===== src/rtl/pc_fetch_stage_pkg.sv =====
// ============================================================================
// Module   : pc_fetch_stage_pkg
// Brief    : Shared constants and enums for the fetch stage and its next-PC mux.
// Revision : 1.0  initial release
// ============================================================================
`default_nettype none

package pc_fetch_stage_pkg;

  localparam int          c_word_w    = 32;
  localparam logic [31:0] c_reset_pc  = 32'h0000_0000;
  localparam logic [31:0] c_halt_word = 32'hFFFF_FFFF;

  typedef enum logic [0:0] {
    ST_RUN    = 1'b0,
    ST_HALTED = 1'b1
  } fetch_state_e;

  typedef enum logic [1:0] {
    SEL_HOLD     = 2'd0,
    SEL_REDIRECT = 2'd1,
    SEL_HALT     = 2'd2,
    SEL_SEQ      = 2'd3
  } next_sel_e;

endpackage

`default_nettype wire


===== src/rtl/pc_fetch_stage_if.sv =====
// ============================================================================
// Module   : pc_fetch_stage_if
// Brief    : Control, instruction-memory and IF/ID bundle of the fetch stage.
// Revision : 1.0  initial release
// ============================================================================
`default_nettype none

interface pc_fetch_stage_if;
  import pc_fetch_stage_pkg::*;

  logic                stall;
  logic                branch_taken;
  logic [c_word_w-1:0] branch_addr;
  logic                jump;
  logic [c_word_w-1:0] jump_addr;
  logic                jr;
  logic [c_word_w-1:0] jr_addr;
  logic [c_word_w-1:0] imem_rdata;
  logic [c_word_w-1:0] imem_addr;
  logic [c_word_w-1:0] if_id_instruction;
  logic [c_word_w-1:0] if_id_pc_plus_4;
  logic                if_id_valid;
  logic                halted;
  logic                fetch_error;
  logic [c_word_w-1:0] fetch_count;

  // master is the fetch stage itself
  modport master (
    input  stall, branch_taken, branch_addr, jump, jump_addr, jr, jr_addr,
           imem_rdata,
    output imem_addr, if_id_instruction, if_id_pc_plus_4, if_id_valid,
           halted, fetch_error, fetch_count
  );

  modport slave (
    output stall, branch_taken, branch_addr, jump, jump_addr, jr, jr_addr,
           imem_rdata,
    input  imem_addr, if_id_instruction, if_id_pc_plus_4, if_id_valid,
           halted, fetch_error, fetch_count
  );

endinterface

`default_nettype wire


===== src/rtl/pc_fetch_stage_next_pc_select.sv =====
// ============================================================================
// Module   : next_pc_select
// Brief    : Combinational next-PC priority mux with redirect alignment check.
// Revision : 1.0  initial release
// ============================================================================
`default_nettype none

module next_pc_select
  import pc_fetch_stage_pkg::*;
#(
  parameter logic [31:0] HALT_WORD = c_halt_word
) (
  input  logic [c_word_w-1:0] i_pc,
  input  logic                i_stall,
  input  logic                i_jr,
  input  logic [c_word_w-1:0] i_jr_addr,
  input  logic                i_jump,
  input  logic [c_word_w-1:0] i_jump_addr,
  input  logic                i_branch_taken,
  input  logic [c_word_w-1:0] i_branch_addr,
  input  logic [c_word_w-1:0] i_imem_rdata,
  output next_sel_e           o_sel,
  output logic [c_word_w-1:0] o_target,
  output logic [c_word_w-1:0] o_pc_plus_4,
  output logic                o_misaligned
);

  logic [c_word_w-1:0] w_pc_plus_4;

  assign w_pc_plus_4 = i_pc + c_word_w'(4);
  assign o_pc_plus_4 = w_pc_plus_4;

  // stall > jr > jump > branch > halt detect > sequential
  always_comb begin
    o_sel    = SEL_SEQ;
    o_target = w_pc_plus_4;
    if (i_stall) begin
      o_sel    = SEL_HOLD;
      o_target = i_pc;
    end else if (i_jr) begin
      o_sel    = SEL_REDIRECT;
      o_target = i_jr_addr;
    end else if (i_jump) begin
      o_sel    = SEL_REDIRECT;
      o_target = i_jump_addr;
    end else if (i_branch_taken) begin
      o_sel    = SEL_REDIRECT;
      o_target = i_branch_addr;
    end else if (i_imem_rdata == HALT_WORD) begin
      o_sel    = SEL_HALT;
      o_target = i_pc;
    end
  end

  assign o_misaligned = (o_sel == SEL_REDIRECT) && (o_target[1:0] != 2'b00);

endmodule

`default_nettype wire


===== src/rtl/pc_fetch_stage.sv =====
// ============================================================================
// Module   : pc_fetch_stage
// Brief    : PC register, IF/ID latch and RUN/HALTED fetch FSM.
// Revision : 1.0  initial release
// ============================================================================
`default_nettype none

module pc_fetch_stage
  import pc_fetch_stage_pkg::*;
#(
  parameter logic [31:0] RESET_PC         = c_reset_pc,
  parameter logic [31:0] HALT_WORD        = c_halt_word,
  parameter logic [31:0] FETCH_COUNT_INIT = 32'h0000_0000
) (
  input  wire logic         clk,
  input  wire logic         reset,
  pc_fetch_stage_if.master  bus
);

  fetch_state_e        r_state;
  logic [c_word_w-1:0] r_pc;
  logic [c_word_w-1:0] r_instr;
  logic [c_word_w-1:0] r_pc_plus_4;
  logic                r_valid;
  logic                r_halted;
  logic                r_fetch_error;
  logic [c_word_w-1:0] r_fetch_count;

  next_sel_e           w_sel;
  logic [c_word_w-1:0] w_target;
  logic [c_word_w-1:0] w_pc_plus_4;
  logic                w_misaligned;

  next_pc_select #(
    .HALT_WORD (HALT_WORD)
  ) u_next_pc_select (
    .i_pc           (r_pc),
    .i_stall        (bus.stall),
    .i_jr           (bus.jr),
    .i_jr_addr      (bus.jr_addr),
    .i_jump         (bus.jump),
    .i_jump_addr    (bus.jump_addr),
    .i_branch_taken (bus.branch_taken),
    .i_branch_addr  (bus.branch_addr),
    .i_imem_rdata   (bus.imem_rdata),
    .o_sel          (w_sel),
    .o_target       (w_target),
    .o_pc_plus_4    (w_pc_plus_4),
    .o_misaligned   (w_misaligned)
  );

  always_ff @(posedge clk) begin
    if (reset) begin
      r_state       <= ST_RUN;
      r_pc          <= RESET_PC;
      r_instr       <= '0;
      r_pc_plus_4   <= '0;
      r_valid       <= 1'b0;
      r_halted      <= 1'b0;
      r_fetch_error <= 1'b0;
      r_fetch_count <= FETCH_COUNT_INIT;
    end else begin
      case (r_state)
        ST_RUN: begin
          case (w_sel)
            SEL_HOLD: ;
            SEL_REDIRECT: begin
              // the word fetched this cycle is on the wrong path
              r_valid <= 1'b0;
              if (w_misaligned) begin
                r_fetch_error <= 1'b1;
                r_halted      <= 1'b1;
                r_state       <= ST_HALTED;
              end else begin
                r_pc <= w_target;
              end
            end
            SEL_HALT: begin
              r_instr       <= bus.imem_rdata;
              r_pc_plus_4   <= w_pc_plus_4;
              r_valid       <= 1'b1;
              r_fetch_count <= r_fetch_count + c_word_w'(1);
              r_halted      <= 1'b1;
              r_state       <= ST_HALTED;
            end
            default: begin
              r_instr       <= bus.imem_rdata;
              r_pc_plus_4   <= w_pc_plus_4;
              r_valid       <= 1'b1;
              r_fetch_count <= r_fetch_count + c_word_w'(1);
              r_pc          <= w_target;
            end
          endcase
        end
        default: begin
          r_valid <= 1'b0;
        end
      endcase
    end
  end

  assign bus.imem_addr         = r_pc;
  assign bus.if_id_instruction = r_instr;
  assign bus.if_id_pc_plus_4   = r_pc_plus_4;
  assign bus.if_id_valid       = r_valid;
  assign bus.halted            = r_halted;
  assign bus.fetch_error       = r_fetch_error;
  assign bus.fetch_count       = r_fetch_count;

endmodule

`default_nettype wire


===== src/flat_wrapper.sv =====
// flat-port wrapper written by rule: the top's interface ports become plain ports
module pc_fetch_stage_flat import pc_fetch_stage_pkg::*;
#(
  parameter logic [31:0] RESET_PC         = c_reset_pc,
  parameter logic [31:0] HALT_WORD        = c_halt_word,
  parameter logic [31:0] FETCH_COUNT_INIT = 32'h0000_0000
)
  (clk, reset, bus_stall, bus_branch_taken, bus_branch_addr, bus_jump, bus_jump_addr, bus_jr, bus_jr_addr, bus_imem_rdata, bus_imem_addr, bus_if_id_instruction, bus_if_id_pc_plus_4, bus_if_id_valid, bus_halted, bus_fetch_error, bus_fetch_count);
  pc_fetch_stage_if bus_i ();
  input  wire logic clk;
  input  wire logic reset;
  input wire logic [$bits(bus_i.stall)-1:0] bus_stall;
  input wire logic [$bits(bus_i.branch_taken)-1:0] bus_branch_taken;
  input wire logic [$bits(bus_i.branch_addr)-1:0] bus_branch_addr;
  input wire logic [$bits(bus_i.jump)-1:0] bus_jump;
  input wire logic [$bits(bus_i.jump_addr)-1:0] bus_jump_addr;
  input wire logic [$bits(bus_i.jr)-1:0] bus_jr;
  input wire logic [$bits(bus_i.jr_addr)-1:0] bus_jr_addr;
  input wire logic [$bits(bus_i.imem_rdata)-1:0] bus_imem_rdata;
  output wire logic [$bits(bus_i.imem_addr)-1:0] bus_imem_addr;
  output wire logic [$bits(bus_i.if_id_instruction)-1:0] bus_if_id_instruction;
  output wire logic [$bits(bus_i.if_id_pc_plus_4)-1:0] bus_if_id_pc_plus_4;
  output wire logic [$bits(bus_i.if_id_valid)-1:0] bus_if_id_valid;
  output wire logic [$bits(bus_i.halted)-1:0] bus_halted;
  output wire logic [$bits(bus_i.fetch_error)-1:0] bus_fetch_error;
  output wire logic [$bits(bus_i.fetch_count)-1:0] bus_fetch_count;
  assign bus_i.stall = bus_stall;
  assign bus_i.branch_taken = bus_branch_taken;
  assign bus_i.branch_addr = bus_branch_addr;
  assign bus_i.jump = bus_jump;
  assign bus_i.jump_addr = bus_jump_addr;
  assign bus_i.jr = bus_jr;
  assign bus_i.jr_addr = bus_jr_addr;
  assign bus_i.imem_rdata = bus_imem_rdata;
  assign bus_imem_addr = bus_i.imem_addr;
  assign bus_if_id_instruction = bus_i.if_id_instruction;
  assign bus_if_id_pc_plus_4 = bus_i.if_id_pc_plus_4;
  assign bus_if_id_valid = bus_i.if_id_valid;
  assign bus_halted = bus_i.halted;
  assign bus_fetch_error = bus_i.fetch_error;
  assign bus_fetch_count = bus_i.fetch_count;
  pc_fetch_stage #(.RESET_PC(RESET_PC), .HALT_WORD(HALT_WORD), .FETCH_COUNT_INIT(FETCH_COUNT_INIT)) u_core (.clk(clk), .reset(reset), .bus(bus_i));
endmodule

===== config.mk =====
export PLATFORM = ihp-sg13g2
export DESIGN_NAME = pc_fetch_stage_flat
export DESIGN_NICKNAME = d
export VERILOG_FILES = /design/src/rtl/pc_fetch_stage_pkg.sv /design/src/rtl/pc_fetch_stage_if.sv /design/src/rtl/pc_fetch_stage_next_pc_select.sv /design/src/rtl/pc_fetch_stage.sv /design/src/flat_wrapper.sv
export SDC_FILE = /design/constraint.sdc
export NUM_CORES = 1
export LEC_CHECK = 0
export ABC_AREA = 1
export BUFFER_PORTS_ARGS = -buffer_cell sg13g2_buf_2
export CORE_ASPECT_RATIO = 0.7
export CORE_MARGIN = 35
export CORE_UTILIZATION = 30
export DETAILED_ROUTE_END_ITERATION = 10
export PLACE_DENSITY = 0.63
export SETUP_SLACK_MARGIN = 0.2
export SYNTH_ARGS = -nofsm -noshare
export SYNTH_HDL_FRONTEND = slang
export SYNTH_SLANG_ARGS = --single-unit

===== constraint.sdc =====
create_clock -name clk -period 3.1 [get_ports clk]
set_input_delay 0 -clock clk [delete_from_list [all_inputs] [get_ports clk]]
set_output_delay 0 -clock clk [all_outputs]
set_load 0.02 [all_outputs]

==> results.json, run 1 <==
{
  "synth_mux_area_share_pct": 0,
  "reg2reg_from": "u_core.bus.imem_addr[2]",
  "vias": 7834,
  "drt_iter0_drc": 419,
  "drv_fanout": 1,
  "required_ps": 3340,
  "worstSetupStartpointType": "register",
  "antenna_found_initial": 0,
  "clockBufferDepth": 3,
  "diodes": 0,
  "row_count": 45,
  "p_int_mw": 4.14,
  "place_area_mm2": 0.0163,
  "synth-xor-area-share_pct": 1.58,
  "maxSlewHeadroom_pct": 89.7,
  "cp_num_buf_inv": 4,
  "seq_area_frac_synth_pct": 50.4,
  "final_area_mm2": 0.0195,
  "layout_common_cells": "buf_2 (266), o21ai_1 (155), a21oi_1 (147)",
  "ff2ff_setup_slack_ps": 440,
  "r2r_cells": 19,
  "grt_pass1_wl_um": 62600,
  "synth-simple-area-share_pct": 17.4,
  "crit_family": "simple AND/OR/NAND/NOR gates",
  "die_h_um": 243,
  "place_ws_ps": 208,
  "slowest_delay_ps": 380,
  "syn_to_final_growth_pct": 51.6,
  "fin_crit_sh_pct": 86.0,
  "via_per_inst": 5.34,
  "clkSlewWorstSetupHoldPaths_ps": 30,
  "clk_latency_ps": 370,
  "avgSynthCellArea_um2": 14.4,
  "gp_congestion": 0.585,
  "critPathCaptureType": "register",
  "finClkSkew_ps": 9.38,
  "power_frac_seq_pct": 47.5,
  "layout-drive-gt1-share_pct": 23.3,
  "detail-route-antenna-nets": 0,
  "p_leak_nw": 1530,
  "setup_violations": 0,
  "violations": "hold timing, fanout limit",
  "tns_ps": 0,
  "path_common_cell": "nor3_2",
  "final_common_cell": "buf_2",
  "layout_min_cycle_time_ps": 2660,
  "p_clk_share_pct": 42.8,
  "synth_cells": 892,
  "cts_buffers": 49,
  "max_slew.worst_pin.slew_ps": 257,
  "crit_path_end": "u_core.bus.imem_addr[24]",
  "critical-path-slowest-cell": "dlygate4sd3_1",
  "combPwrFrac_pct": 9.6,
  "wl_per_cell_um": 30.1,
  "portBuffers": 264,
  "io_pins": 265,
  "p_total_mw": 5.12,
  "peakVddDrop_mv": 3.56,
  "cap_violations": 0,
  "cts_tree": "done",
  "die_w_um": 317,
  "hold_class": "input port to register",
  "netlist_area_mm2": 0.0128,
  "crit_cells": 19,
  "drc": 0,
  "crit_type": "register to register",
  "core_area_mm2": 0.0420,
  "crit_chain": "nand2_2, nor3_2, nand4_1, nor3_2, nand4_1, buf_2, nor3_2, nand4_1, buf_4, nor3_2, nand2_1, xnor2_1, inv_1, a21oi_1, a21oi_1, o21ai_1, dlygate4sd3_1, nand2_1, a21oi_1",
  "overflow": 0,
  "fin_ws_ps": 435,
  "crit_fanout": 5,
  "cts-htree-levels": 5,
  "ys_ff_latch": 132,
  "dp_hpwl_um": 35700,
  "yosysUniqueCellTypes": 30,
  "arrival_ps": 2910,
  "taps": 0,
  "grt_max_degree": 17,
  "maxSlewViolCount": 0,
  "synth_comb_area_leader": "compound AO/OA/AOI/OAI gates",
  "grt.total_usage_pct": 7.32,
  "dr.pass1.iters": 4,
  "fin_hold_ws_ps": -21.8,
  "power_switching_mw": 0.970,
  "clkSinkCount": 132,
  "status": "complete, but fails checks",
  "grt_pass1_vias": 8104,
  "nNetsFinal": 1598,
  "hold_violations": 1,
  "initial_core_util_pct": 30.6,
  "rsz0062_at_grt": "false",
  "startpoint": "u_core.bus.imem_addr[2]",
  "fp.dieArea_mm2": 0.0771,
  "fmax_mhz": 375,
  "switching_share_pct": 19.0,
  "power_per_cell_area_mw_per_mm2": 263,
  "wirelength_um": 44100,
  "reg2reg_to": "u_core.bus.imem_addr[24]",
  "yosysWarningCount": 1,
  "root_buffer": "buf_8",
  "synth-compound-area-share_pct": 22.1
}
[power groups by stage]
stage / Combinational (mW) / Sequential [mW] / Clock, mW
after floorplan: 0.184 / 2.47 / 0
after global placement: 0.403 / 2.45 / 0
after detailed placement: 0.404 / 2.45 / 0
after CTS: 0.492 / 2.43 / 2.22
after global routing: 0.543 / 2.44 / 2.31
final: 0.493 / 2.43 / 2.19
[area by class of cell]
cell class / count / area, um2
fillers: 2562 / 22500
inverters: 116 / 633
flip-flops and latches: 132 / 6470
clock inverters: 4 / 21.8
repair buffers: 446 / 4600
clock buffers: 49 / 1500
multi-input cells: 587 / 5270
tie cells: 132 / 958
[logic make-up (layout without fill, tap and decap cells)]
| family | Yosys count | in the layout |
|---|---|---|
| buffers and inverters | 172 | 615 |
| AO/OA/AOI/OAI | 309 | 309 |
| AND/OR/NAND/NOR | 264 | 264 |
| flip-flops | 132 | 132 |
| other | 1 | 132 |
| XOR/XNOR | 14 | 14 |
[tightest hold or removal path, stage by stage]
cell and delay, ps:
buf_2 60, a21oi_1 80, o21ai_1 60, nand2_1 40
a21oi_1 60
[per-stage QoR]
stage,utilization [%],cells
after floorplan,-,1023
after global placement,38.7,1306
after detailed placement,38.7,1306
after CTS,46.2,1458
after global routing,46.4,1466
final,46.4,1466
[synthesized netlist by cell type, drive strengths merged]
| master | number | area (um2) |
|---|---|---|
| and2 | 7 | 63.5 |
| a21o | 1 | 12.7 |
| xor2 | 5 | 72.6 |
| nand2 | 71 | 526 |
| a21oi | 148 | 1350 |
| buf | 56 | 463 |
| inv | 116 | 633 |
| nor2 | 92 | 708 |
| nor2b | 12 | 109 |
| nand3 | 12 | 109 |
| xnor2 | 9 | 131 |
| a22oi | 2 | 21.7 |
| and3 | 1 | 12.7 |
| and4 | 1 | 14.5 |
| nand2b | 10 | 96.2 |
| nor4 | 8 | 87.1 |
| tiehi | 1 | 7.26 |
| nor3 | 40 | 392 |
| dfrbpq | 132 | 6470 |
| o21ai | 155 | 1410 |
| a221oi | 3 | 43.5 |
| nand4 | 10 | 109 |
[how the worst min path moves through the flow]
stage	startpoint	slack [ps]	endpoint	depth (start not counted)
2_1_floorplan	bus_imem_rdata[14]	110	u_core.bus.if_id_instruction[14]	2
3_3_place_gp	bus_imem_rdata[4]	190	u_core.bus.if_id_instruction[4]	3
3_5_place_dp	bus_imem_rdata[4]	180	u_core.bus.if_id_instruction[4]	3
4_1_cts	bus_jump_addr[1]	0.08	u_core.bus.imem_addr[1]	5
5_1_grt	bus_jump_addr[23]	10	u_core.bus.imem_addr[23]	5
6_report	bus_jump_addr[23]	-20	u_core.bus.imem_addr[23]	5
[sequential cells by signal (all words and copies together) (netlist names)]
name                          count
u_core.bus.fetch_count           32
u_core.bus.fetch_error            1
u_core.bus.halted                 1
u_core.bus.if_id_instruction     32
u_core.bus.if_id_pc_plus_4       32
u_core.bus.if_id_valid            1
u_core.bus.imem_addr             32
u_core.r_state                    1
[what timing repair did]
action / CTS / global route
setup endpoints to repair: 1 / 6
setup buffers: 2 / 9
hold endpoints to repair: 82 / 0
resized for setup: 0 / 4
pin swaps: 1 / 7
hold buffers: 97 / 0
[per-layer routing]
metal | GRT usage (%) | part of all wire (%) | up-vias | wire length (um)
Metal5 | 0 | 0 | - | 0
Metal4 | 0.188 | 2.4 | 0 | 1070
Metal3 | 13.0 | 48 | 149 | 21100
Metal2 | 16.5 | 50 | 3591 | 21900
Metal1 | - | - | 4094 | -
Note: power is estimated with default switching activity, not from simulation.
==> inputs of run 2 (changes only) <==
--- a/config.mk
+++ b/config.mk
@@ -11,7 +11,7 @@
 export CORE_MARGIN = 35
 export CORE_UTILIZATION = 30
 export DETAILED_ROUTE_END_ITERATION = 10
-export PLACE_DENSITY = 0.63
+export PLACE_DENSITY_LB_ADDON = 0.25
 export SETUP_SLACK_MARGIN = 0.2
 export SYNTH_ARGS = -nofsm -noshare
 export SYNTH_HDL_FRONTEND = slang
==> results.json, run 2 (same netlist as run 1, synthesis figures left out) <==
{
  "diodes": 0,
  "r2r_cells": 19,
  "nFillCells": 2571,
  "clockBufferDepth": 3,
  "fmax_mhz": 372,
  "drt-metal2-wl_um": 22400,
  "grt_most_used_layer": "Metal2",
  "p_clk_share_pct": 42.8,
  "drt_iter0_drc": 421,
  "finClkSkew_ps": 7.24,
  "power_switching_mw": 0.965,
  "required_ps": 3330,
  "reg2reg_to": "u_core.bus.imem_addr[23]",
  "drv_fanout": 1,
  "wirelength_um": 44100,
  "clk_latency_ps": 370,
  "nNetsFinal": 1601,
  "gr-usage-metal4_pct": 0.172,
  "place_ws_ps": 175,
  "dr.pass1.iters": 4,
  "core_area_mm2": 0.0420,
  "violations": "fanout limit",
  "fin_ws_ps": 414,
  "clkSlewWorstSetupHoldPaths_ps": 30,
  "p_int_mw": 4.15,
  "portBuffers": 264,
  "maxSlewViolCount": 0,
  "antenna_found_initial": 0,
  "rsz0062_at_grt": "false",
  "gp_congestion": 0.575,
  "combPwrFrac_pct": 9.7,
  "layout-drive-gt1-share_pct": 23.0,
  "p_leak_nw": 1520,
  "via_per_inst": 5.24,
  "crit_type": "register to register",
  "use_metal3_pct": 13.1,
  "power_per_cell_area_mw_per_mm2": 262,
  "worstSetupStartpointType": "register",
  "power_frac_seq_pct": 47.5,
  "max_slew.worst_pin.slew_ps": 236,
  "setup_violations": 0,
  "maxSlewHeadroom_pct": 90.6,
  "critPathCaptureType": "register",
  "io_pins": 265,
  "fin_crit_sh_pct": 86.6,
  "arrival_ps": 2920,
  "wl_metal4_um": 660,
  "route.metal3.wl_um": 21100,
  "cap_violations": 0,
  "min_from": "bus_jump_addr[0]",
  "die_h_um": 243,
  "overflow": 0,
  "switching_share_pct": 18.9,
  "dp_hpwl_um": 36500,
  "p_total_mw": 5.11,
  "final_common_cell": "buf_2",
  "hold_class": "input port to register",
  "metal2_usage_pct": 16.5,
  "grt.total_usage_pct": 7.37,
  "peakVddDrop_mv": 4.70,
  "tns_ps": 0,
  "cts_tree": "done",
  "layout_min_cycle_time_ps": 2690,
  "initial_core_util_pct": 30.6,
  "hold_end": "u_core.bus.imem_addr[0]",
  "cts_resized": 0,
  "cts-htree-levels": 5,
  "drc": 0,
  "grt_pass1_wl_um": 63300,
  "crit_fanout": 5,
  "hold_violations": 0,
  "holdPathStages": 5,
  "syn_to_final_growth_pct": 51.9,
  "status": "complete, but fails checks",
  "wl_per_cell_um": 30.1,
  "taps": 0,
  "cts_buffers": 49,
  "grt_pass1_vias": 8214,
  "row_count": 45,
  "root_buffer": "buf_8",
  "die_w_um": 317,
  "ff2ff_setup_slack_ps": 410,
  "grt_max_degree": 17,
  "fp.dieArea_mm2": 0.0771,
  "vias": 7699,
  "reg2reg_from": "u_core.bus.imem_addr[2]",
  "detail-route-antenna-nets": 0,
  "clkSinkCount": 132,
  "layout_common_cells": "buf_2 (267), o21ai_1 (155), a21oi_1 (147)"
}
-- run 2: cell count changes in the layout (fill, tap and decap cells not counted) --
cell and delta:
dfrbpq_2 -3, nand2_1 +1, buf_2 +1, dfrbpq_1 +3
dlygate4sd3_1 +3, buf_1 -1, nand2_2 -1
-- run 2: what timing repair did --
action                                 CTS  global route
setup buffers                            2            11
pin swaps                                1             6
hold buffers                            98             1
setup endpoints to repair                1            12
endpoints found under the hold margin   78             1
-- run 2: through the flow --
stage | hold slack [ps] | std cells | util [%] | cell area, um2
global placement | 185 | 1304 | 38.7 | 16200
detailed placement | 189 | 1304 | 38.7 | 16200
floorplan | 112 | 1023 | - | 13800
finish | 20.3 | 1469 | 46.5 | 19500
CTS | 3.94 | 1457 | 46.2 | 19400
global route | 19.3 | 1469 | 46.5 | 19500
-- run 2: power groups by stage --
stage          clock (mW)  sequential (mW)  combinational (mW)
3_3_place_gp            0             2.45               0.405
2_1_floorplan           0             2.47               0.184
4_1_cts              2.21             2.43               0.494
5_1_grt              2.31             2.44               0.547
6_report             2.19             2.43               0.495
3_5_place_dp            0             2.45               0.405
-- run 2: worst max path at each step --
stage	slack [ps]	to	startpoint
after floorplan	690	u_core.bus.imem_addr[29]	u_core.bus.imem_addr[2]
after global placement	260	u_core.bus.imem_addr[29]	u_core.bus.imem_addr[2]
after detailed placement	180	u_core.bus.imem_addr[29]	u_core.bus.imem_addr[2]
after CTS	230	u_core.bus.imem_addr[23]	u_core.bus.imem_addr[2]
after global routing	200	u_core.bus.imem_addr[23]	u_core.bus.imem_addr[2]
final	410	u_core.bus.imem_addr[23]	u_core.bus.imem_addr[2]
-- run 2: area by class of cell --
class | count | area, um2 | share of cell area (%)
Clock buffer | 49 | 1500 | 7.72
Multi-Input combinational cell | 587 | 5260 | 27.0
Tie cell | 132 | 958 | 4.91
Sequential cell | 132 | 6470 | 33.2
Inverter | 116 | 633 | 3.25
Clock inverter | 4 | 21.8 | 0.112
Timing Repair Buffer | 449 | 4650 | 23.8
-- run 2: layer usage --
metal	vias up	part of all wire (%)
Metal4	0	1.5
Metal1	4095	-
Metal3	89	48
Metal2	3515	51
Metal5	-	0
-- run 2: worst max-delay path, cell delays in order, from the launching register on --
cell           delay [ps]
dfrbpq_1              230
nand2_2                90
nor3_2                110
nand4_1               110
buf_2                 120
nor3_2                140
nand4_1               130
buf_2                 110
nor3_2                120
nand4_1               140
buf_4                 110
nor3_2                180
xor2_1                150
inv_1                  60
a21oi_1                70
a21oi_1                50
o21ai_1               100
dlygate4sd3_1         390
nand2_1                60
a21oi_1                90
==> inputs of run 3 (changes only) <==
--- a/config.mk
+++ b/config.mk
@@ -7,7 +7,7 @@
 export LEC_CHECK = 0
 export ABC_AREA = 1
 export BUFFER_PORTS_ARGS = -buffer_cell sg13g2_buf_2
-export CORE_ASPECT_RATIO = 0.7
+export CORE_ASPECT_RATIO = 1.25
 export CORE_MARGIN = 35
 export CORE_UTILIZATION = 30
 export DETAILED_ROUTE_END_ITERATION = 10
==> results.json, run 3 (same netlist as run 1, synthesis figures left out) <==
{
  "crit_path_end": "u_core.bus.imem_addr[24]",
  "dr.pass1.iters": 4,
  "vias": 7798,
  "hold_violations": 0,
  "status": "complete, but fails checks",
  "io_pins": 265,
  "wl_per_cell_um": 29.5,
  "power_per_cell_area_mw_per_mm2": 262,
  "nNetsFinal": 1599,
  "crit_fanout": 5,
  "rsz0062_at_grt": "true",
  "overflow": 0,
  "power_frac_seq_pct": 47.7,
  "maxSlewViolCount": 0,
  "root_buffer": "buf_8",
  "layout_min_cycle_time_ps": 2700,
  "p_int_mw": 4.14,
  "initial_core_util_pct": 30.6,
  "final_common_cell": "buf_2",
  "power_switching_mw": 0.946,
  "critical-path-slowest-cell": "dlygate4sd3_1",
  "path_common_cell": "nor3_2",
  "portBuffers": 264,
  "worstSetupStartpointType": "register",
  "drt_iter0_drc": 471,
  "clkSlewWorstSetupHoldPaths_ps": 30,
  "die_w_um": 255,
  "grt_pass1_vias": 7945,
  "grt_pass1_wl_um": 60900,
  "cap_violations": 0,
  "arrival_ps": 2950,
  "combPwrFrac_pct": 9.6,
  "cts_tree": "done",
  "p_clk_share_pct": 42.7,
  "dp_hpwl_um": 35500,
  "tns_ps": 0,
  "setup_violations": 0,
  "switching_share_pct": 18.6,
  "fin_util_pct": 46.4,
  "crit_type": "register to register",
  "regArea_mm2": 0.00647,
  "fin_crit_sh_pct": 87.2,
  "reg2reg_to": "u_core.bus.imem_addr[24]",
  "taps": 0,
  "fp.dieArea_mm2": 0.0768,
  "place_area_mm2": 0.0163,
  "cts_buffers": 49,
  "final_area_mm2": 0.0194,
  "drv_fanout": 1,
  "hold_class": "input port to register",
  "clockBufferDepth": 3,
  "die_h_um": 301,
  "core_area_mm2": 0.0419,
  "fmax_mhz": 370,
  "crit_family": "simple AND/OR/NAND/NOR gates",
  "via_per_inst": 5.32,
  "required_ps": 3350,
  "p_total_mw": 5.09,
  "slowest_delay_ps": 380,
  "clk_latency_ps": 370,
  "nFillCells": 2592,
  "p_leak_nw": 1520,
  "max_slew.worst_pin.slew_ps": 255,
  "r2r_cells": 19,
  "syn_to_final_growth_pct": 51.6,
  "maxSlewHeadroom_pct": 89.8,
  "row_count": 60,
  "layout-drive-gt1-share_pct": 23.0,
  "cp_num_buf_inv": 4,
  "ff2ff_setup_slack_ps": 400,
  "clkSinkCount": 132,
  "violations": "fanout limit",
  "peakVddDrop_mv": 6.19,
  "diodes": 0,
  "detail-route-antenna-nets": 0,
  "grt.total_usage_pct": 7.22,
  "critPathCaptureType": "register",
  "crit_cells": 19,
  "multi_input_area_mm2": 0.00527,
  "cts-htree-levels": 5,
  "grt_max_degree": 17,
  "antenna_found_initial": 0,
  "gp_congestion": 0.583,
  "drc": 0,
  "startpoint": "u_core.bus.imem_addr[2]",
  "reg2reg_from": "u_core.bus.imem_addr[2]",
  "layout_common_cells": "buf_2 (266), o21ai_1 (155), a21oi_1 (147)",
  "finClkSkew_ps": 7.67,
  "crit_chain": "nand2_2, nor3_2, nand4_1, buf_2, nor3_2, nand4_1, nor3_2, nand4_1, buf_2, nor3_2, nand2_1, xnor2_1, inv_1, a21oi_1, a21oi_1, o21ai_1, nand2_1, a21oi_1, dlygate4sd3_1",
  "wirelength_um": 43300
}
[run 3: changes by cell type in the layout (fill, tap and decap cells not counted)]
cell           before  now
buf_1              82   85
buf_2             267  266
buf_4               1    0
dlygate4sd3_1      99   96
inv_1             119  118
inv_2               1    2
nor2_1             81   80
nor2_2             11   12
[run 3: final cells by class]
cell class	count	area share, %
clock buffer	49	7.73
clock inverter	4	0.112
inverter	116	3.27
multi-input combinational	587	27.1
sequential	132	33.2
tie	132	4.93
timing repair buffer	447	23.6
[run 3: routing by layer]
layer | GRT usage [%] | up-vias | routed length, um | part of all wire (%)
Metal1 | - | 4084 | - | -
Metal2 | 18.0 | 3523 | 23200 | 54
Metal3 | 11.2 | 189 | 18700 | 43
Metal4 | 0.452 | 2 | 1420 | 3.3
Metal5 | 0 | - | 9 | 0.021
[run 3: worst min path at each step]
| stage | endpoint | slack [ps] | cells after the start | startpoint |
|---|---|---|---|---|
| after floorplan | u_core.bus.if_id_instruction[14] | 110 | 2 | bus_imem_rdata[14] |
| after global placement | u_core.bus.if_id_instruction[5] | 180 | 3 | bus_imem_rdata[5] |
| after detailed placement | u_core.bus.if_id_instruction[5] | 180 | 3 | bus_imem_rdata[5] |
| after CTS | u_core.bus.imem_addr[2] | 0.9 | 5 | bus_jump_addr[2] |
| after global routing | u_core.bus.imem_addr[5] | 50 | 5 | bus_jr_addr[5] |
| final | u_core.bus.imem_addr[2] | 10 | 5 | bus_jump_addr[2] |
[run 3: worst register-to-register path: cells and delay by family (launching register included)]
family,cells,stage delay (ps)
compound gates,4,290
xor+xnor,1,90
buf+inv,4,690
flops,1,230
simple gates,10,1290
[run 3: per-stage QoR]
| step | setup WS, ps | std cells | hold WS (ps) |
|---|---|---|---|
| after CTS | 215 | 1457 | 0.928 |
| after global placement | 468 | 1308 | 180 |
| after global routing | 176 | 1467 | 46.2 |
| after floorplan | 690 | 1023 | 112 |
| after detailed placement | 378 | 1308 | 185 |
| final | 396 | 1467 | 13.0 |
[run 3: power by group through the flow]
stage / Clock (mW) / Sequential (mW) / Combinational (mW)
floorplan: 0 / 2.47 / 0.184
global placement: 0 / 2.44 / 0.404
detailed placement: 0 / 2.45 / 0.403
CTS: 2.21 / 2.43 / 0.491
global route: 2.29 / 2.43 / 0.542
finish: 2.17 / 2.43 / 0.490
[run 3: timing repair]
action / 4_1_cts / 5_1_grt
resized for setup: 0 / 2
setup buffers: 0 / 10
endpoints found under the setup margin: 0 / 13
hold buffers: 96 / 0
endpoints found under the hold margin: 86 / 0
